==> src/rtl/lcd_pkg.sv <==
// Shared definitions for the LCD write path: FSM encoding, word layout, common characters.
// Latency: n/a (types, constants and helpers only).
// Backpressure: n/a.
//
// A display word is 9 bits: [8] = RS (0 command, 1 data), [7:0] = byte for the controller.
package lcd_pkg;

  // Arbiter FSM states.
  typedef enum logic [2:0] {
    ST_IDLE = 3'd0,
    ST_LOAD = 3'd1,
    ST_BUSY = 3'd2,
    ST_GAP  = 3'd3,
    ST_ACK  = 3'd4
  } lcdState_t;

  // Word field layout.
  localparam int WORD_W  = 9;
  localparam int RS_BIT  = 8;
  localparam int DATA_HI = 7;
  localparam int DATA_LO = 0;

  // Characters and commands shared by the stopwatch and lap-record writers.
  localparam logic [WORD_W-1:0] CH_SPACE  = 9'h120;
  localparam logic [WORD_W-1:0] CH_COLON  = 9'h13A;
  localparam logic [WORD_W-1:0] CMD_LINE2 = 9'h0C0;

  function automatic logic wordRs(input logic [WORD_W-1:0] w);
    return w[RS_BIT];
  endfunction

  function automatic logic [7:0] wordData(input logic [WORD_W-1:0] w);
    return w[DATA_HI:DATA_LO];
  endfunction

endpackage

==> src/rtl/lcd_rr_pick.sv <==
// Two-way round-robin pick: chooses which requester wins when both ask at once.
// Latency: grant is combinational; the pointer updates on the clock edge where iUpdate is high.
// Backpressure: none; the caller decides when to consume the grant and when to move the pointer.
//
// Ports:
//   iCLK, iRST_N  clock, async active-low reset (pointer returns to 0)
//   iReq0, iReq1  request lines
//   iUpdate       a burst is ending this cycle; move the pointer away from iLastOwner
//   iLastOwner    index of the requester whose burst is ending
//   oGrant        index of the winner (only meaningful while oAny is high)
//   oAny          at least one request is present
module lcd_rr_pick (
  input  logic iCLK,
  input  logic iRST_N,
  input  logic iReq0,
  input  logic iReq1,
  input  logic iUpdate,
  input  logic iLastOwner,
  output logic oGrant,
  output logic oAny
);

  // rr names the requester that wins the next simultaneous contest.
  logic rr;

  always_ff @(posedge iCLK or negedge iRST_N) begin
    if (!iRST_N) begin
      rr <= 1'b0;
    end else if (iUpdate) begin
      rr <= ~iLastOwner;
    end
  end

  always_comb begin
    oAny = iReq0 | iReq1;
    if (iReq0 && iReq1) begin
      oGrant = rr;
    end else begin
      // A single requester wins outright; with no request the value is unused.
      oGrant = iReq1;
    end
  end

endmodule

==> src/rtl/lcd_write_arbiter.sv <==
// Shares one LCD byte-write engine between two burst requesters with post-write settling and done-timeout.
// Latency: oLCD_Start rises 2 edges after a request is sampled; each ack follows iLCD_Done by DLY_CYCLES idle cycles.
// Backpressure: a requester holds iReq and its word until oAck; the non-owner waits for the whole burst.
//
// Ports:
//   iCLK, iRST_N              clock, async active-low reset
//   iReqN/iDataN/iLastN       requester N: word pending, {RS,data} word, word ends the burst
//   oAckN                     one-cycle pulse: requester N's word is written, present the next one
//   oLCD_DATA/oLCD_RS         byte and register select to the LCD controller
//   oLCD_Start/iLCD_Done      start/done handshake with the LCD controller
//   oBusy                     arbiter is not idle
//   oOwner                    current or most recent grantee
//   oTimeout                  sticky: the engine once failed to report done in time
module lcd_write_arbiter
  import lcd_pkg::*;
#(
  parameter int DLY_W      = 18,
  parameter int DLY_CYCLES = 262143,
  parameter int TO_W       = 16,
  parameter int TO_CYCLES  = 65535
) (
  input  logic       iCLK,
  input  logic       iRST_N,
  input  logic       iReq0,
  input  logic [8:0] iData0,
  input  logic       iLast0,
  output logic       oAck0,
  input  logic       iReq1,
  input  logic [8:0] iData1,
  input  logic       iLast1,
  output logic       oAck1,
  output logic [7:0] oLCD_DATA,
  output logic       oLCD_RS,
  output logic       oLCD_Start,
  input  logic       iLCD_Done,
  output logic       oBusy,
  output logic       oOwner,
  output logic       oTimeout
);

  localparam logic [DLY_W-1:0] DLY_LAST = DLY_W'(DLY_CYCLES - 1);
  localparam logic [TO_W-1:0]  TO_LAST  = TO_W'(TO_CYCLES - 1);

  // Registered state.
  lcdState_t        state;
  logic             lastQ;
  logic [DLY_W-1:0] dlyCnt;
  logic [TO_W-1:0]  toCnt;

  // Next values computed by the combinational processes.
  lcdState_t        stateNext;
  logic             ownerNxt;
  logic [7:0]       dataNxt;
  logic             rsNxt;
  logic             lastNxt;
  logic             startNxt;
  logic             timeoutNxt;
  logic             ack0Nxt;
  logic             ack1Nxt;
  logic             busyNxt;
  logic [DLY_W-1:0] dlyNxt;
  logic [TO_W-1:0]  toNxt;
  logic             rrUpdate;

  // Decode helpers.
  logic              anyReq;
  logic              grantIdx;
  logic              ownerReq;
  logic              ownerLast;
  logic [WORD_W-1:0] ownerWord;
  logic              toExpire;
  logic              dlyDone;

  lcd_rr_pick uPick (
    .iCLK       (iCLK),
    .iRST_N     (iRST_N),
    .iReq0      (iReq0),
    .iReq1      (iReq1),
    .iUpdate    (rrUpdate),
    .iLastOwner (oOwner),
    .oGrant     (grantIdx),
    .oAny       (anyReq)
  );

  // Only the owner's lines are ever looked at once a burst is granted; this is the lock.
  assign ownerReq  = oOwner ? iReq1  : iReq0;
  assign ownerLast = oOwner ? iLast1 : iLast0;
  assign ownerWord = oOwner ? iData1 : iData0;
  assign toExpire  = (toCnt == TO_LAST);
  assign dlyDone   = (dlyCnt == DLY_LAST);

  // State and output registers.
  always_ff @(posedge iCLK or negedge iRST_N) begin
    if (!iRST_N) begin
      state      <= ST_IDLE;
      oOwner     <= 1'b0;
      oLCD_DATA  <= 8'h00;
      oLCD_RS    <= 1'b0;
      lastQ      <= 1'b0;
      oLCD_Start <= 1'b0;
      oTimeout   <= 1'b0;
      oAck0      <= 1'b0;
      oAck1      <= 1'b0;
      oBusy      <= 1'b0;
      dlyCnt     <= '0;
      toCnt      <= '0;
    end else begin
      state      <= stateNext;
      oOwner     <= ownerNxt;
      oLCD_DATA  <= dataNxt;
      oLCD_RS    <= rsNxt;
      lastQ      <= lastNxt;
      oLCD_Start <= startNxt;
      oTimeout   <= timeoutNxt;
      oAck0      <= ack0Nxt;
      oAck1      <= ack1Nxt;
      oBusy      <= busyNxt;
      dlyCnt     <= dlyNxt;
      toCnt      <= toNxt;
    end
  end

  // Next-state logic.
  always_comb begin
    stateNext = state;
    case (state)
      ST_IDLE: begin
        if (anyReq) begin
          stateNext = ST_LOAD;
        end
      end
      ST_LOAD: begin
        stateNext = ST_BUSY;
      end
      ST_BUSY: begin
        // A timeout is treated exactly like a completed write so the burst keeps moving.
        if (iLCD_Done || toExpire) begin
          stateNext = ST_GAP;
        end
      end
      ST_GAP: begin
        if (dlyDone) begin
          stateNext = ST_ACK;
        end
      end
      ST_ACK: begin
        if (!lastQ && ownerReq) begin
          stateNext = ST_LOAD;
        end else begin
          stateNext = ST_IDLE;
        end
      end
      default: begin
        stateNext = ST_IDLE;
      end
    endcase
  end

  // Output and datapath next values.
  always_comb begin
    ownerNxt   = oOwner;
    dataNxt    = oLCD_DATA;
    rsNxt      = oLCD_RS;
    lastNxt    = lastQ;
    startNxt   = oLCD_Start;
    timeoutNxt = oTimeout;
    dlyNxt     = dlyCnt;
    toNxt      = toCnt;
    ack0Nxt    = 1'b0;
    ack1Nxt    = 1'b0;
    rrUpdate   = 1'b0;

    case (state)
      ST_IDLE: begin
        if (anyReq) begin
          ownerNxt = grantIdx;
        end
      end
      ST_LOAD: begin
        dataNxt  = wordData(ownerWord);
        rsNxt    = wordRs(ownerWord);
        lastNxt  = ownerLast;
        startNxt = 1'b1;
        toNxt    = '0;
      end
      ST_BUSY: begin
        if (iLCD_Done) begin
          startNxt = 1'b0;
        end else if (toExpire) begin
          timeoutNxt = 1'b1;
          startNxt   = 1'b0;
        end else begin
          toNxt = toCnt + TO_W'(1);
        end
      end
      ST_GAP: begin
        if (dlyDone) begin
          dlyNxt = '0;
          // Ack is registered, so it is raised on the edge that enters ACK.
          ack0Nxt = ~oOwner;
          ack1Nxt = oOwner;
        end else begin
          dlyNxt = dlyCnt + DLY_W'(1);
        end
      end
      ST_ACK: begin
        // Burst over (last word, or the owner walked away): hand priority to the other side.
        if (lastQ || !ownerReq) begin
          rrUpdate = 1'b1;
        end
      end
      default: begin
        startNxt = 1'b0;
      end
    endcase

    busyNxt = (stateNext != ST_IDLE);
  end

endmodule

==> config.mk <==
export PLATFORM = asap7
export DESIGN_NAME = lcd_write_arbiter
export DESIGN_NICKNAME = d
export VERILOG_FILES = /design/src/rtl/lcd_pkg.sv /design/src/rtl/lcd_rr_pick.sv /design/src/rtl/lcd_write_arbiter.sv
export SDC_FILE = /design/constraint.sdc
export NUM_CORES = 1
export LEC_CHECK = 0
export BUFFER_PORTS_ARGS = -buffer_cell BUFx4_ASAP7_75t_R
export CORE_MARGIN = 3
export CORE_UTILIZATION = 60
export CORNER = WC
export CTS_BUF_LIST = BUFx4_ASAP7_75t_R BUFx8_ASAP7_75t_R
export DETAILED_ROUTE_END_ITERATION = 8
export PLACE_DENSITY_LB_ADDON = 0.2
export SYNTH_ARGS = -nofsm -noshare
export SYNTH_HDL_FRONTEND = slang
export SYNTH_HIERARCHICAL = 1
export SYNTH_MINIMUM_KEEP_SIZE = 0
export SYNTH_SLANG_ARGS = --single-unit
==> constraint.sdc <==
# times in ps, capacitances in fF
create_clock -name iCLK -period 531 [get_ports iCLK]
set_input_delay 26.55 -clock iCLK [delete_from_list [all_inputs] [get_ports iCLK]]
set_output_delay 26.55 -clock iCLK [all_outputs]
set_load 5 [all_outputs]
==> results by group, run 1 <==
Run status
  • Status: complete, no violations

Timing
  • Actual slew at the worst max-slew pin: 189 ps
  • Clock skew: 6.19 ps
  • Worst slew margin relative to its limit: 41.0%
  • Crit share post-route: 94.9%
  • Count of endpoints failing hold in the final timing report: 0
  • Setup repair after global routing missed its margin: no
  • Crit path time final: 504 ps
  • Final setup violating endpoints: 0
  • Maximum achievable frequency: 1.98 GHz
  • Final Worst Setup Slack: 26.9 ps
  • Pins Over Slew Limit: 0
  • Setup TNS Final: 0 ps

Logic synthesis
  • Sequential fraction of the synthesis area: 47.7%
  • Cells after synthesis: 294
  • Area of the mapped netlist: 42.9 sq um
  • Netlist cell types: 33
  • Number of synthesized register bits: 54
  • Mean cell area of the mapped netlist: 0.146 sq um
  • Yosys warning total: 33

Critical path
  • Kind of launch point of the worst setup path: flip-flop
  • Worst Reg2Reg Path Length in Cells: 5
  • Arrival time at the worst endpoint: 560 ps
  • Critical Path, Cell by Cell: OR4x1 > OR5x1 > OR5x1 > XOR2x2 > AND2x2
  • Buffers plus inverters on the worst setup path: 0
  • WS Path Type: flip-flop to flip-flop
  • Most prevalent standard cell on the critical path: OR5x1_ASAP7_75t_R
  • Type of destination of the critical path: flip-flop
  • Logic depth of the worst path, buffers included: 5
  • Top Family by Delay on Critical Path: simple AND/OR/NAND/NOR gates
  • Worst path max stage delay: 121 ps
  • Reg-to-reg slack, setup: 27 ps
  • Max FO, Critical Path: 11
  • CP Data Required Time: 587 ps
  • Slowest stage cell on the critical path: OR5x1_ASAP7_75t_R

Floorplan
  • Total number of placement rows: 30
  • Floorplan die height: 14.5 um
  • Effective utilization at floorplan: 62.8%
  • Total die area: 209 sq um
  • Top Ports: 40
  • Chip width: 14.5 um
  • Core ar.: 68.2 sq um

Power and ir drop
  • Power consumption: 230 uW
  • P per Cell Area: 4510 nW/um^2
  • Peak supply drop: 0.00178 V
  • Leakage power: 0.507 uW

Drt
  • Amount of wire on M4 after detailed routing: 47 um
  • Number of DRC violations after detailed routing: 0
  • M3 Wirelength: 414 um
  • Routed wire length per instance: 1.80 um
  • Pre-antenna DRT Iters: 2
  • Vias per inst: 6.52
  • Total wire length: 804 um
  • Routed length on M2: 292 um
  • Violation count after the first detailed-route iteration: 63
  • Remaining number of nets flagged by the antenna check after routing: 0
  • Via count: 2907

CTS
  • CTS HTree Levels: 2
  • Post-cts sizing count: 0
  • Register clock-pin slew on the reported worst setup and hold paths: 41 ps
  • Number of sinks driven by the clock tree: 54
  • Bufs on Longest Clock Path: 2
  • Clock insertion delay at the later pin of the skew report: 83 ps
  • TritonCTS clock tree: done
  • Library cell used as clock root buffer: BUFx4_ASAP7_75t_R
  • Cts bufs inserted: 5

Global route
  • Total routing usage reported by global routing: 4.66%
  • Largest net degree at the start of global routing: 54
  • First-pass GRT wire length: 1320 um
  • Grt ovf: 0
  • Via count of the first global-routing pass: 2775

Placed design
  • DP Wirelength: 622 um
  • Number of input and output port buffers inserted: 39
  • Post-place setup slack: 34.3 ps
  • Weighted congestion reported at the end of routability-driven placement: 0.546
  • Placed Area: 50.1 sq um

Finish
  • Design Area, Final: 51.0 sq um
  • Commonest cells after routing, fill and taps aside: 54 x DFFASRHQNx1_ASAP7_75t_R, 54 x TIEHIx1_ASAP7_75t_R, 44 x BUFx4_ASAP7_75t_R
  • Number of nets in the final layout: 412
  • Fill cell count: 379
  • Share of cells above drive strength 1: 30.6%
  • Area grow syn2layout: 18.9%
  • N_diodes: 0

Job
  • Max-cap violation count: 0

Hold path
  • Cell depth of the worst min-delay path: 4
  • Type of the most critical hold path: input pin to flip-flop
[cell usage after synthesis (all sizes together)]
| master | instances | area share, % |
|---|---|---|
| NOR3 | 1 | 0.37 |
| OA21 | 6 | 1.4 |
| OR2 | 9 | 1.8 |
| AND3 | 22 | 4.5 |
| NAND2 | 20 | 4.1 |
| XOR2 | 9 | 3.4 |
| OR3 | 21 | 4.4 |
| AND4 | 3 | 0.71 |
| NOR2 | 4 | 0.82 |
| AOI21 | 12 | 3.3 |
| OA31 | 1 | 0.51 |
| INV | 40 | 4.3 |
| AOI221 | 1 | 0.48 |
| TIEHI | 2 | 0.20 |
| XNOR2 | 1 | 0.37 |
| AND5 | 1 | 0.27 |
| AO21 | 11 | 2.2 |
| AOI211 | 3 | 1.2 |
| AND2 | 17 | 3.5 |
| OR5 | 10 | 2.8 |
| DFFASRHQN | 54 | 48 |
| BUF | 15 | 3.1 |
| OR4 | 10 | 2.4 |
| AO31 | 2 | 1.1 |
| OAI21 | 7 | 1.9 |
| OA211 | 12 | 3.3 |
[cells by family after synthesis]
| kind of cell | count (synthesis) | share of synthesized area, % |
|---|---|---|
| AND/OR/NAND/NOR | 118 | 25.6 |
| AO/OA/AOI/OAI | 55 | 15.4 |
| other | 2 | 0.204 |
| buffers and inverters | 55 | 7.34 |
| XOR/XNOR | 10 | 3.74 |
| flip-flops | 54 | 47.7 |
[final timing paths]
path / start / end
max: dlyCnt[1]$_DFFE_PN0P_ / dlyCnt[11]$_DFFE_PN0P_
min: iData0[8] / oLCD_RS$_DFFE_PN0P_
max reg2reg: dlyCnt[1]$_DFFE_PN0P_ / dlyCnt[11]$_DFFE_PN0P_
min reg2reg: oTimeout$_DFFE_PN0P_ / oTimeout$_DFFE_PN0P_
max in group asynchronous: iRST_N / toCnt[11]$_DFFE_PN0P_
min in group asynchronous: iRST_N / toCnt[10]$_DFFE_PN0P_
[state kept, by name, summed over array words and instances, names as in the netlist]
register / flops
uPick/rr: 1
oLCD_RS: 1
lastQ: 1
oLCD_Start: 1
toCnt: 16
dlyCnt: 18
oOwner: 1
state: 3
oAck1: 1
oAck0: 1
oLCD_DATA: 8
oBusy: 1
oTimeout: 1
[where the power goes]
part / total, uW / switching (uW) / internal, uW
sequential: 109 / 15.9 / 92.8
clock: 44.8 / 26.4 / 18.4
combinational: 76.4 / 36.3 / 39.8
total: 230 / 78.7 / 151
[worst min-delay path, cell delays in order]
cell                 delay, ps
BUFx4_ASAP7_75t_R           34
INVx1_ASAP7_75t_R           11
OA211x2_ASAP7_75t_R         35
AOI21x1_ASAP7_75t_R         12
[routing by layer]
layer / share of wire, % / GRT usage, %
M4: 5.8 / 1.01
M3: 51 / 9.70
M5: 6.1 / 1.82
M2: 36 / 10.0
M7: 0 / 0
M6: 0 / 0
[metrics by stage]
step | instances | util, % | hold slack [ps]
floorplan | 346 | - | -1.70
global placement | 437 | 73.4 | 76.4
detailed placement | 437 | 73.4 | 76.6
CTS | 446 | 74.7 | 5.63
global route | 446 | 74.7 | 4.81
finish | 446 | 74.7 | 6.17
[area by class of cell]
type,instances,area [sq um],area share (%)
flip-flops and latches,54,20.5,40.2
multi-input cells,183,19.2,37.6
repair buffers,49,4.71,9.24
tie cells,54,2.36,4.63
inverters,40,1.82,3.58
well taps,60,1.75,3.43
clock buffers,6,0.685,1.34
[what timing repair did]
item	in CTS	in global routing
hold buffers	3	0
setup buffers	0	0
hold endpoints to repair	54	0
No activity file was read; power rests on OpenSTA's default activity.
==> run 2, diff against run 1 <==
--- a/config.mk
+++ b/config.mk
@@ -5,12 +5,12 @@
 export SDC_FILE = /design/constraint.sdc
 export NUM_CORES = 1
 export LEC_CHECK = 0
-export BUFFER_PORTS_ARGS = -buffer_cell BUFx4_ASAP7_75t_R
 export CORE_MARGIN = 3
-export CORE_UTILIZATION = 60
+export CORE_UTILIZATION = 65
 export CORNER = WC
 export CTS_BUF_LIST = BUFx4_ASAP7_75t_R BUFx8_ASAP7_75t_R
 export DETAILED_ROUTE_END_ITERATION = 8
+export DONT_BUFFER_PORTS = 1
 export PLACE_DENSITY_LB_ADDON = 0.2
 export SYNTH_ARGS = -nofsm -noshare
 export SYNTH_HDL_FRONTEND = slang
==> run 2 against run 1 <==
Net effect: core utilization up 5.3 points; global-route usage up 0.60 points; die area down 4.5%; critical path depth unchanged; total power down 0.50%; worst setup slack better by 9.4 ps; combinational power down 4.5%; first-iteration DRC count down 30%; register-to-register slack better by 9 ps; cell count up 0.90%; sequential cell count unchanged; maximum frequency up 1.9%; critical path type unchanged.
==> results by group, run 2 (synthesis results as in run 1) <==
Timing
  • Actual slew at the worst max-slew pin: 163 ps (was 189 ps)
  • Setup repair after global routing missed its margin: no (unchanged)
  • Worst slew margin relative to its limit: 49.1% (was 41.0%)
  • Count of endpoints failing hold in the final timing report: 0 (unchanged)
  • Final setup violating endpoints: 0 (unchanged)
  • Maximum achievable frequency: 2.02 GHz (was 1.98 GHz)
  • Clock skew: 10.1 ps (was 6.19 ps)
  • Crit path time final: 495 ps (was 504 ps)
  • Crit share post-route: 93.2% (was 94.9%)
  • Final Worst Setup Slack: 36.3 ps (was 26.9 ps)
  • Setup TNS Final: 0 ps (unchanged)
  • Pins Over Slew Limit: 0 (unchanged)

Drt
  • Via count: 3058 (was 2907)
  • M3 Wirelength: 429 um (was 414 um)
  • Routed length on M2: 288 um (was 292 um)
  • Total wire length: 844 um (was 804 um)
  • Number of DRC violations after detailed routing: 0 (unchanged)
  • Remaining number of nets flagged by the antenna check after routing: 0 (unchanged)
  • Amount of wire on M4 after detailed routing: 71 um (was 47 um)
  • Violation count after the first detailed-route iteration: 44 (was 63)
  • Routed wire length per instance: 1.88 um (was 1.80 um)
  • Vias per inst: 6.80 (was 6.52)
  • Highest routed layer: M5 (unchanged)
  • Pre-antenna DRT Iters: 4 (was 2)

Floorplan
  • Top Ports: 40 (unchanged)
  • Chip width: 14.1 um (was 14.5 um)
  • Core ar.: 63.0 sq um (was 68.2 sq um)
  • Floorplan die height: 14.1 um (was 14.5 um)
  • Total die area: 199 sq um (was 209 sq um)
  • Effective utilization at floorplan: 68.1% (was 62.8%)
  • Total number of placement rows: 29 (was 30)

CTS
  • Number of setup buffers added after CTS: 0 (unchanged)
  • CTS HTree Levels: 2 (unchanged)
  • Bufs on Longest Clock Path: 2 (unchanged)
  • Register clock-pin slew on the reported worst setup and hold paths: 46 ps (was 41 ps)
  • Library cell used as clock root buffer: BUFx4_ASAP7_75t_R (unchanged)
  • Number of sinks driven by the clock tree: 54 (unchanged)
  • Cts bufs inserted: 5 (unchanged)
  • Clock insertion delay at the later pin of the skew report: 89 ps (was 83 ps)
  • TritonCTS clock tree: done (unchanged)

Global route
  • Total routing usage reported by global routing: 5.26% (was 4.66%)
  • Largest net degree at the start of global routing: 55 (was 54)
  • Via count of the first global-routing pass: 2899 (was 2775)
  • First-pass GRT wire length: 1370 um (was 1320 um)
  • Grt ovf: 0 (unchanged)

Power and ir drop
  • P per Cell Area: 4550 nW/um^2 (was 4510 nW/um^2)
  • Peak supply drop: 0.00168 V (was 0.00178 V)
  • Leakage power: 0.493 uW (was 0.507 uW)

Placed design
  • Number of input and output port buffers inserted: 0 (was 39)
  • Weighted congestion reported at the end of routability-driven placement: 0.557 (was 0.546)
  • Post-place setup slack: 35.5 ps (was 34.3 ps)
  • Placed Area: 46.0 sq um (was 50.1 sq um)
  • DP Wirelength: 595 um (was 622 um)

Finish
  • Area grow syn2layout: 17.5% (was 18.9%)
  • Commonest cells after routing, fill and taps aside: 54 x DFFASRHQNx1_ASAP7_75t_R, 54 x TIEHIx1_ASAP7_75t_R, 51 x BUFx2_ASAP7_75t_R (was 54 x DFFASRHQNx1_ASAP7_75t_R, 54 x TIEHIx1_ASAP7_75t_R, 44 x BUFx4_ASAP7_75t_R)
  • Number of nets in the final layout: 416 (was 412)
  • Area occupied by multi-input gates: 19.2 sq um (unchanged)
  • Largest register by flop count: dlyCnt (unchanged)
  • Number of flip-flops under the largest register name: 18 (unchanged)
  • Design Area, Final: 50.4 sq um (was 51.0 sq um)
  • N_diodes: 0 (unchanged)
  • Fill cell count: 287 (was 379)
  • Top flop regs: dlyCnt x18, toCnt x16, oLCD_DATA x8 (unchanged)
  • Final core utilization: 80.0% (was 74.7%)
  • Storage cell area: 20.5 sq um (unchanged)
  • Share of cells above drive strength 1: 31.9% (was 30.6%)

Job
  • Max-cap violation count: 0 (unchanged)

Hold path
  • Type of the most critical hold path: input pin to flip-flop (unchanged)

Critical path
  • Arrival time at the worst endpoint: 559 ps (was 560 ps)
  • Max FO, Critical Path: 11 (unchanged)
  • Type of destination of the critical path: flip-flop (unchanged)
  • CP Data Required Time: 595 ps (was 587 ps)
  • WS Path Type: flip-flop to flip-flop (unchanged)
  • Kind of launch point of the worst setup path: flip-flop (unchanged)

Run status
  • Status: complete, no violations (unchanged)
-- run 2: what timing repair did --
| action | in CTS | in global routing |
|---|---|---|
| endpoints found under the setup margin | 0 | 0 |
| endpoints found under the hold margin | 66 | 0 |
| hold buffers | 47 | 0 |
-- run 2: critical path: stages, from the launching register on --
cell	delay, ps
DFFASRHQNx1_ASAP7_75t_R	114
OR4x1_ASAP7_75t_R	70
OR5x1_ASAP7_75t_R	122
OR5x1_ASAP7_75t_R	86
XOR2x2_ASAP7_75t_R	53
AND2x2_ASAP7_75t_R	28
-- run 2: worst paths after layout --
check	startpoint	to	slack [ps]	cells past startpoint
min in group asynchronous	iRST_N	toCnt[12]$_DFFE_PN0P_	15	4
hold / removal	iLCD_Done	state[0]$_DFF_PN0_	5	4
setup / recovery	dlyCnt[1]$_DFFE_PN0P_	dlyCnt[15]$_DFFE_PN0P_	36	5
setup reg to reg	dlyCnt[1]$_DFFE_PN0P_	dlyCnt[15]$_DFFE_PN0P_	36	5
hold reg to reg	oTimeout$_DFFE_PN0P_	oTimeout$_DFFE_PN0P_	81	1
max in group asynchronous	iRST_N	uPick/rr$_DFFE_PN0P_	465	4
-- run 2: through the flow --
| step | power, uW | hold slack (ps) | cells |
|---|---|---|---|
| floorplan | 169 | -1.70 | 346 |
| detailed placement | 175 | 0.743 | 395 |
| CTS | 228 | 1.72 | 450 |
| global route | 237 | 3.20 | 450 |
| global placement | 174 | 0.876 | 395 |
| finish | 229 | 5.45 | 450 |
-- run 2: area by class of cell --
type / instances / share of cell area (%)
clock inverter: 2 / 0.318
tie: 54 / 4.69
sequential: 54 / 40.6
clock buffer: 6 / 1.22
multi-input combinational: 183 / 38.1
timing repair buffer: 53 / 8.08
tap: 58 / 3.36
inverter: 40 / 3.65
-- run 2: layer usage --
metal	up-vias	global-route usage [%]
M7	-	0
M4	39	1.30
M1	1142	-
M5	0	2.38
M6	0	0
M2	1653	10.7
M3	224	11.1
-- run 2: power by group --
group | total (uW) | switching (uW) | internal [uW]
Combinational | 73.0 | 36.4 | 36.3
Clock | 46.9 | 29.5 | 17.4
Sequential | 109 | 16.2 | 92.7
==> run 3, diff against run 2 <==
--- a/config.mk
+++ b/config.mk
@@ -6,7 +6,7 @@
 export NUM_CORES = 1
 export LEC_CHECK = 0
 export CORE_MARGIN = 3
-export CORE_UTILIZATION = 65
+export CORE_UTILIZATION = 59
 export CORNER = WC
 export CTS_BUF_LIST = BUFx4_ASAP7_75t_R BUFx8_ASAP7_75t_R
 export DETAILED_ROUTE_END_ITERATION = 8
==> constraint.sdc (replaced) <==
# times in ps, capacitances in fF
create_clock -name iCLK -period 430 [get_ports iCLK]
set_input_delay 21.5 -clock iCLK [delete_from_list [all_inputs] [get_ports iCLK]]
set_output_delay 21.5 -clock iCLK [all_outputs]
set_load 5 [all_outputs]
==> run 3 against run 2 <==
Net effect: the flow now finishes with violations (negative setup slack); non-clock buffer count is 52 higher; critical path type unchanged; clock skew is 3.2 ps lower; critical path depth is 2 higher; total power is 34% higher; clock-buffer cell count is 1 lower; maximum frequency is 6.1% higher; die area is 5.8% higher.
==> results by group, run 3 (synthesis results as in run 1) <==
Run status
  • Status: complete, but fails checks (was complete, no violations)
  • Violated checks: negative setup slack

Critical path
  • Launch point of the worst path: dlyCnt[2]$_DFFE_PN0P_ (was dlyCnt[1]$_DFFE_PN0P_)
  • Reg-to-reg slack, setup: -36 ps (was 36 ps)
  • Kind of launch point of the worst setup path: flip-flop (unchanged)
  • R2R Path Start: dlyCnt[2]$_DFFE_PN0P_ (was dlyCnt[1]$_DFFE_PN0P_)
  • Worst Reg2Reg Path Length in Cells: 7 (was 5)
  • Logic depth of the worst path, buffers included: 7 (was 5)
  • Max FO, Critical Path: 5 (was 11)
  • Most prevalent standard cell on the critical path: BUFx6f_ASAP7_75t_R (was OR5x1_ASAP7_75t_R)
  • Type of destination of the critical path: flip-flop (unchanged)
  • CP endpoint: dlyCnt[9]$_DFFE_PN0P_ (was dlyCnt[15]$_DFFE_PN0P_)
  • Reg-to-reg endpoint: dlyCnt[9]$_DFFE_PN0P_ (was dlyCnt[15]$_DFFE_PN0P_)
  • Buffers plus inverters on the worst setup path: 2 (was 0)
  • Slowest stage cell on the critical path: DFFASRHQNx1_ASAP7_75t_R (was OR5x1_ASAP7_75t_R)
  • Arrival time at the worst endpoint: 525 ps (was 559 ps)
  • CP Data Required Time: 488 ps (was 595 ps)
  • Worst path max stage delay: 100 ps (was 122 ps)
  • Top Family by Delay on Critical Path: simple AND/OR/NAND/NOR gates (unchanged)
  • WS Path Type: flip-flop to flip-flop (unchanged)
  • Critical Path, Cell by Cell: OR4x1 > OR5x2 > BUFx6f > BUFx6f > OR3x1 > NAND2x1 > AND3x1 (was OR4x1 > OR5x1 > OR5x1 > XOR2x2 > AND2x2)

Timing
  • Pins Over Slew Limit: 0 (unchanged)
  • Setup repair after global routing missed its margin: yes (was no)
  • Crit path time final: 466 ps (was 495 ps)
  • Count of endpoints failing hold in the final timing report: 0 (unchanged)
  • Final setup violating endpoints: 13 (was 0)
  • Maximum achievable frequency: 2.14 GHz (was 2.02 GHz)
  • Clock skew: 6.98 ps (was 10.1 ps)
  • Actual slew at the worst max-slew pin: 110 ps (was 163 ps)
  • Crit share post-route: 108% (was 93.2%)
  • Final Worst Setup Slack: -36.3 ps (was 36.3 ps)
  • Worst slew margin relative to its limit: 65.6% (was 49.1%)

Power and ir drop
  • Share of total power in sequential cells: 41.8% (was 47.6%)
  • Cell-internal power: 198 uW (was 146 uW)
  • Switching portion of total power: 35.4% (was 35.8%)
  • Clock power share: 17.9% (was 20.5%)
  • Sw power: 109 uW (was 82.1 uW)
  • Fraction of power consumed by combinational cells: 40.2% (was 31.9%)
  • Leakage power: 0.596 uW (was 0.493 uW)
  • P per Cell Area: 5600 nW/um^2 (was 4550 nW/um^2)
  • Power consumption: 307 uW (was 229 uW)
  • Peak supply drop: 0.00218 V (was 0.00168 V)

Floorplan
  • Total number of placement rows: 30 (was 29)
  • Chip width: 14.5 um (was 14.1 um)
  • Floorplan die height: 14.5 um (was 14.1 um)
  • Core ar.: 68.7 sq um (was 63.0 sq um)
  • Total die area: 211 sq um (was 199 sq um)
  • Top Ports: 40 (unchanged)
  • Effective utilization at floorplan: 62.4% (was 68.1%)

Global route
  • First-pass GRT wire length: 1530 um (was 1370 um)
  • Total routing usage reported by global routing: 5.53% (was 5.26%)
  • Largest net degree at the start of global routing: 55 (unchanged)
  • Via count of the first global-routing pass: 3058 (was 2899)
  • Grt ovf: 0 (unchanged)

Finish
  • Top flop regs: dlyCnt x18, toCnt x16, oLCD_DATA x8 (unchanged)
  • Final core utilization: 79.9% (was 80.0%)
  • N_diodes: 0 (unchanged)
  • Area grow syn2layout: 27.9% (was 17.5%)
  • Number of flip-flops under the largest register name: 18 (unchanged)
  • Number of nets in the final layout: 468 (was 416)
  • Commonest cells after routing, fill and taps aside: 93 x BUFx2_ASAP7_75t_R, 54 x DFFASRHQNx1_ASAP7_75t_R, 54 x TIEHIx1_ASAP7_75t_R (was 54 x DFFASRHQNx1_ASAP7_75t_R, 54 x TIEHIx1_ASAP7_75t_R, 51 x BUFx2_ASAP7_75t_R)
  • Commonest non-fill, non-tap cell in the layout: BUFx2_ASAP7_75t_R
  • Design Area, Final: 54.8 sq um (was 50.4 sq um)
  • Share of cells above drive strength 1: 40.3% (was 31.9%)
  • Largest register by flop count: dlyCnt (unchanged)

CTS
  • Register clock-pin slew on the reported worst setup and hold paths: 43 ps (was 46 ps)
  • Cts bufs inserted: 5 (unchanged)
  • Bufs on Longest Clock Path: 2 (unchanged)
  • Number of sinks driven by the clock tree: 54 (unchanged)
  • Library cell used as clock root buffer: BUFx4_ASAP7_75t_R (unchanged)
  • TritonCTS clock tree: done (unchanged)
  • Clock insertion delay at the later pin of the skew report: 86 ps (was 89 ps)
  • CTS HTree Levels: 2 (unchanged)

Drt
  • Total wire length: 965 um (was 844 um)
  • Violation count after the first detailed-route iteration: 100 (was 44)
  • Number of DRC violations after detailed routing: 0 (unchanged)
  • Remaining number of nets flagged by the antenna check after routing: 0 (unchanged)
  • Via count: 3326 (was 3058)
  • Vias per inst: 6.60 (was 6.80)
  • Pre-antenna DRT Iters: 4 (unchanged)
  • Routed wire length per instance: 1.91 um (was 1.88 um)

Placed design
  • Post-place setup slack: -39.4 ps (was 35.5 ps)
  • Placed Area: 49.2 sq um (was 46.0 sq um)
  • DP Wirelength: 636 um (was 595 um)
  • Weighted congestion reported at the end of routability-driven placement: 0.556 (was 0.557)
  • Number of input and output port buffers inserted: 0 (unchanged)

Hold path
  • Type of the most critical hold path: input pin to flip-flop (unchanged)

Job
  • Max-cap violation count: 0 (unchanged)
## run 3: changes by cell type in the layout (fill, tap and decap cells not counted), sizes merged
cell,delta
BUF,+51
INV,+1
## run 3: worst min path at each step
| stage | cells past startpoint | slack (ps) | to | start |
|---|---|---|---|---|
| after floorplan | 0 | -7 | dlyCnt[0]$_DFFE_PN0P_ | iRST_N |
| after CTS | 3 | 1 | uPick/rr$_DFFE_PN0P_ | iReq1 |
| after detailed placement | 0 | -4 | toCnt[11]$_DFFE_PN0P_ | iRST_N |
| final | 3 | 6 | uPick/rr$_DFFE_PN0P_ | iReq1 |
| after global placement | 0 | -4 | toCnt[12]$_DFFE_PN0P_ | iRST_N |
| after global routing | 3 | 4 | uPick/rr$_DFFE_PN0P_ | iReq1 |
## run 3: layout make-up
class	count	area, sq um
tap	60	1.75
fill	291	13.8
clock buffer	5	0.510
multi-input combinational	183	19.4
sequential	54	20.5
inverter	40	1.85
timing repair buffer	105	8.27
tie	54	2.36
clock inverter	3	0.190
## run 3: per-stage QoR
step	hold slack (ps)	cells	setup TNS [ps]
3_5_place_dp	-4.14	435	-206
3_3_place_gp	-4.18	435	-155
2_1_floorplan	-6.75	346	-259
4_1_cts	0.957	496	-329
6_report	6.01	504	-286
5_1_grt	4.29	504	-393
## run 3: tightest hold or removal path: stages
cell                  delay [ps]
AO21x1_ASAP7_75t_R            28
AOI211x1_ASAP7_75t_R          32
OA21x2_ASAP7_75t_R            39
## run 3: layer usage
metal	global-route usage, %	wire length [um]	up-vias
M1	-	-	1246
M2	11.2	306	1799
M3	11.2	484	239
M4	3.01	139	40
M5	1.44	34	2
M6	0	0	0
M7	0	0	-
## run 3: power groups by stage
stage	Sequential [uW]	Clock (uW)	Combinational, uW
2_1_floorplan	134	0	79.0
3_3_place_gp	130	0	102
3_5_place_dp	131	0	103
4_1_cts	128	54.8	118
5_1_grt	130	58.3	129
6_report	128	55.1	123
## run 3: repair_timing
| item | CTS | global route |
|---|---|---|
| pin swaps | 10 | 15 |
| setup endpoints to repair | 12 | 40 |
| hold buffers | 48 | 0 |
| hold endpoints to repair | 68 | 0 |
| setup buffers | 5 | 8 |
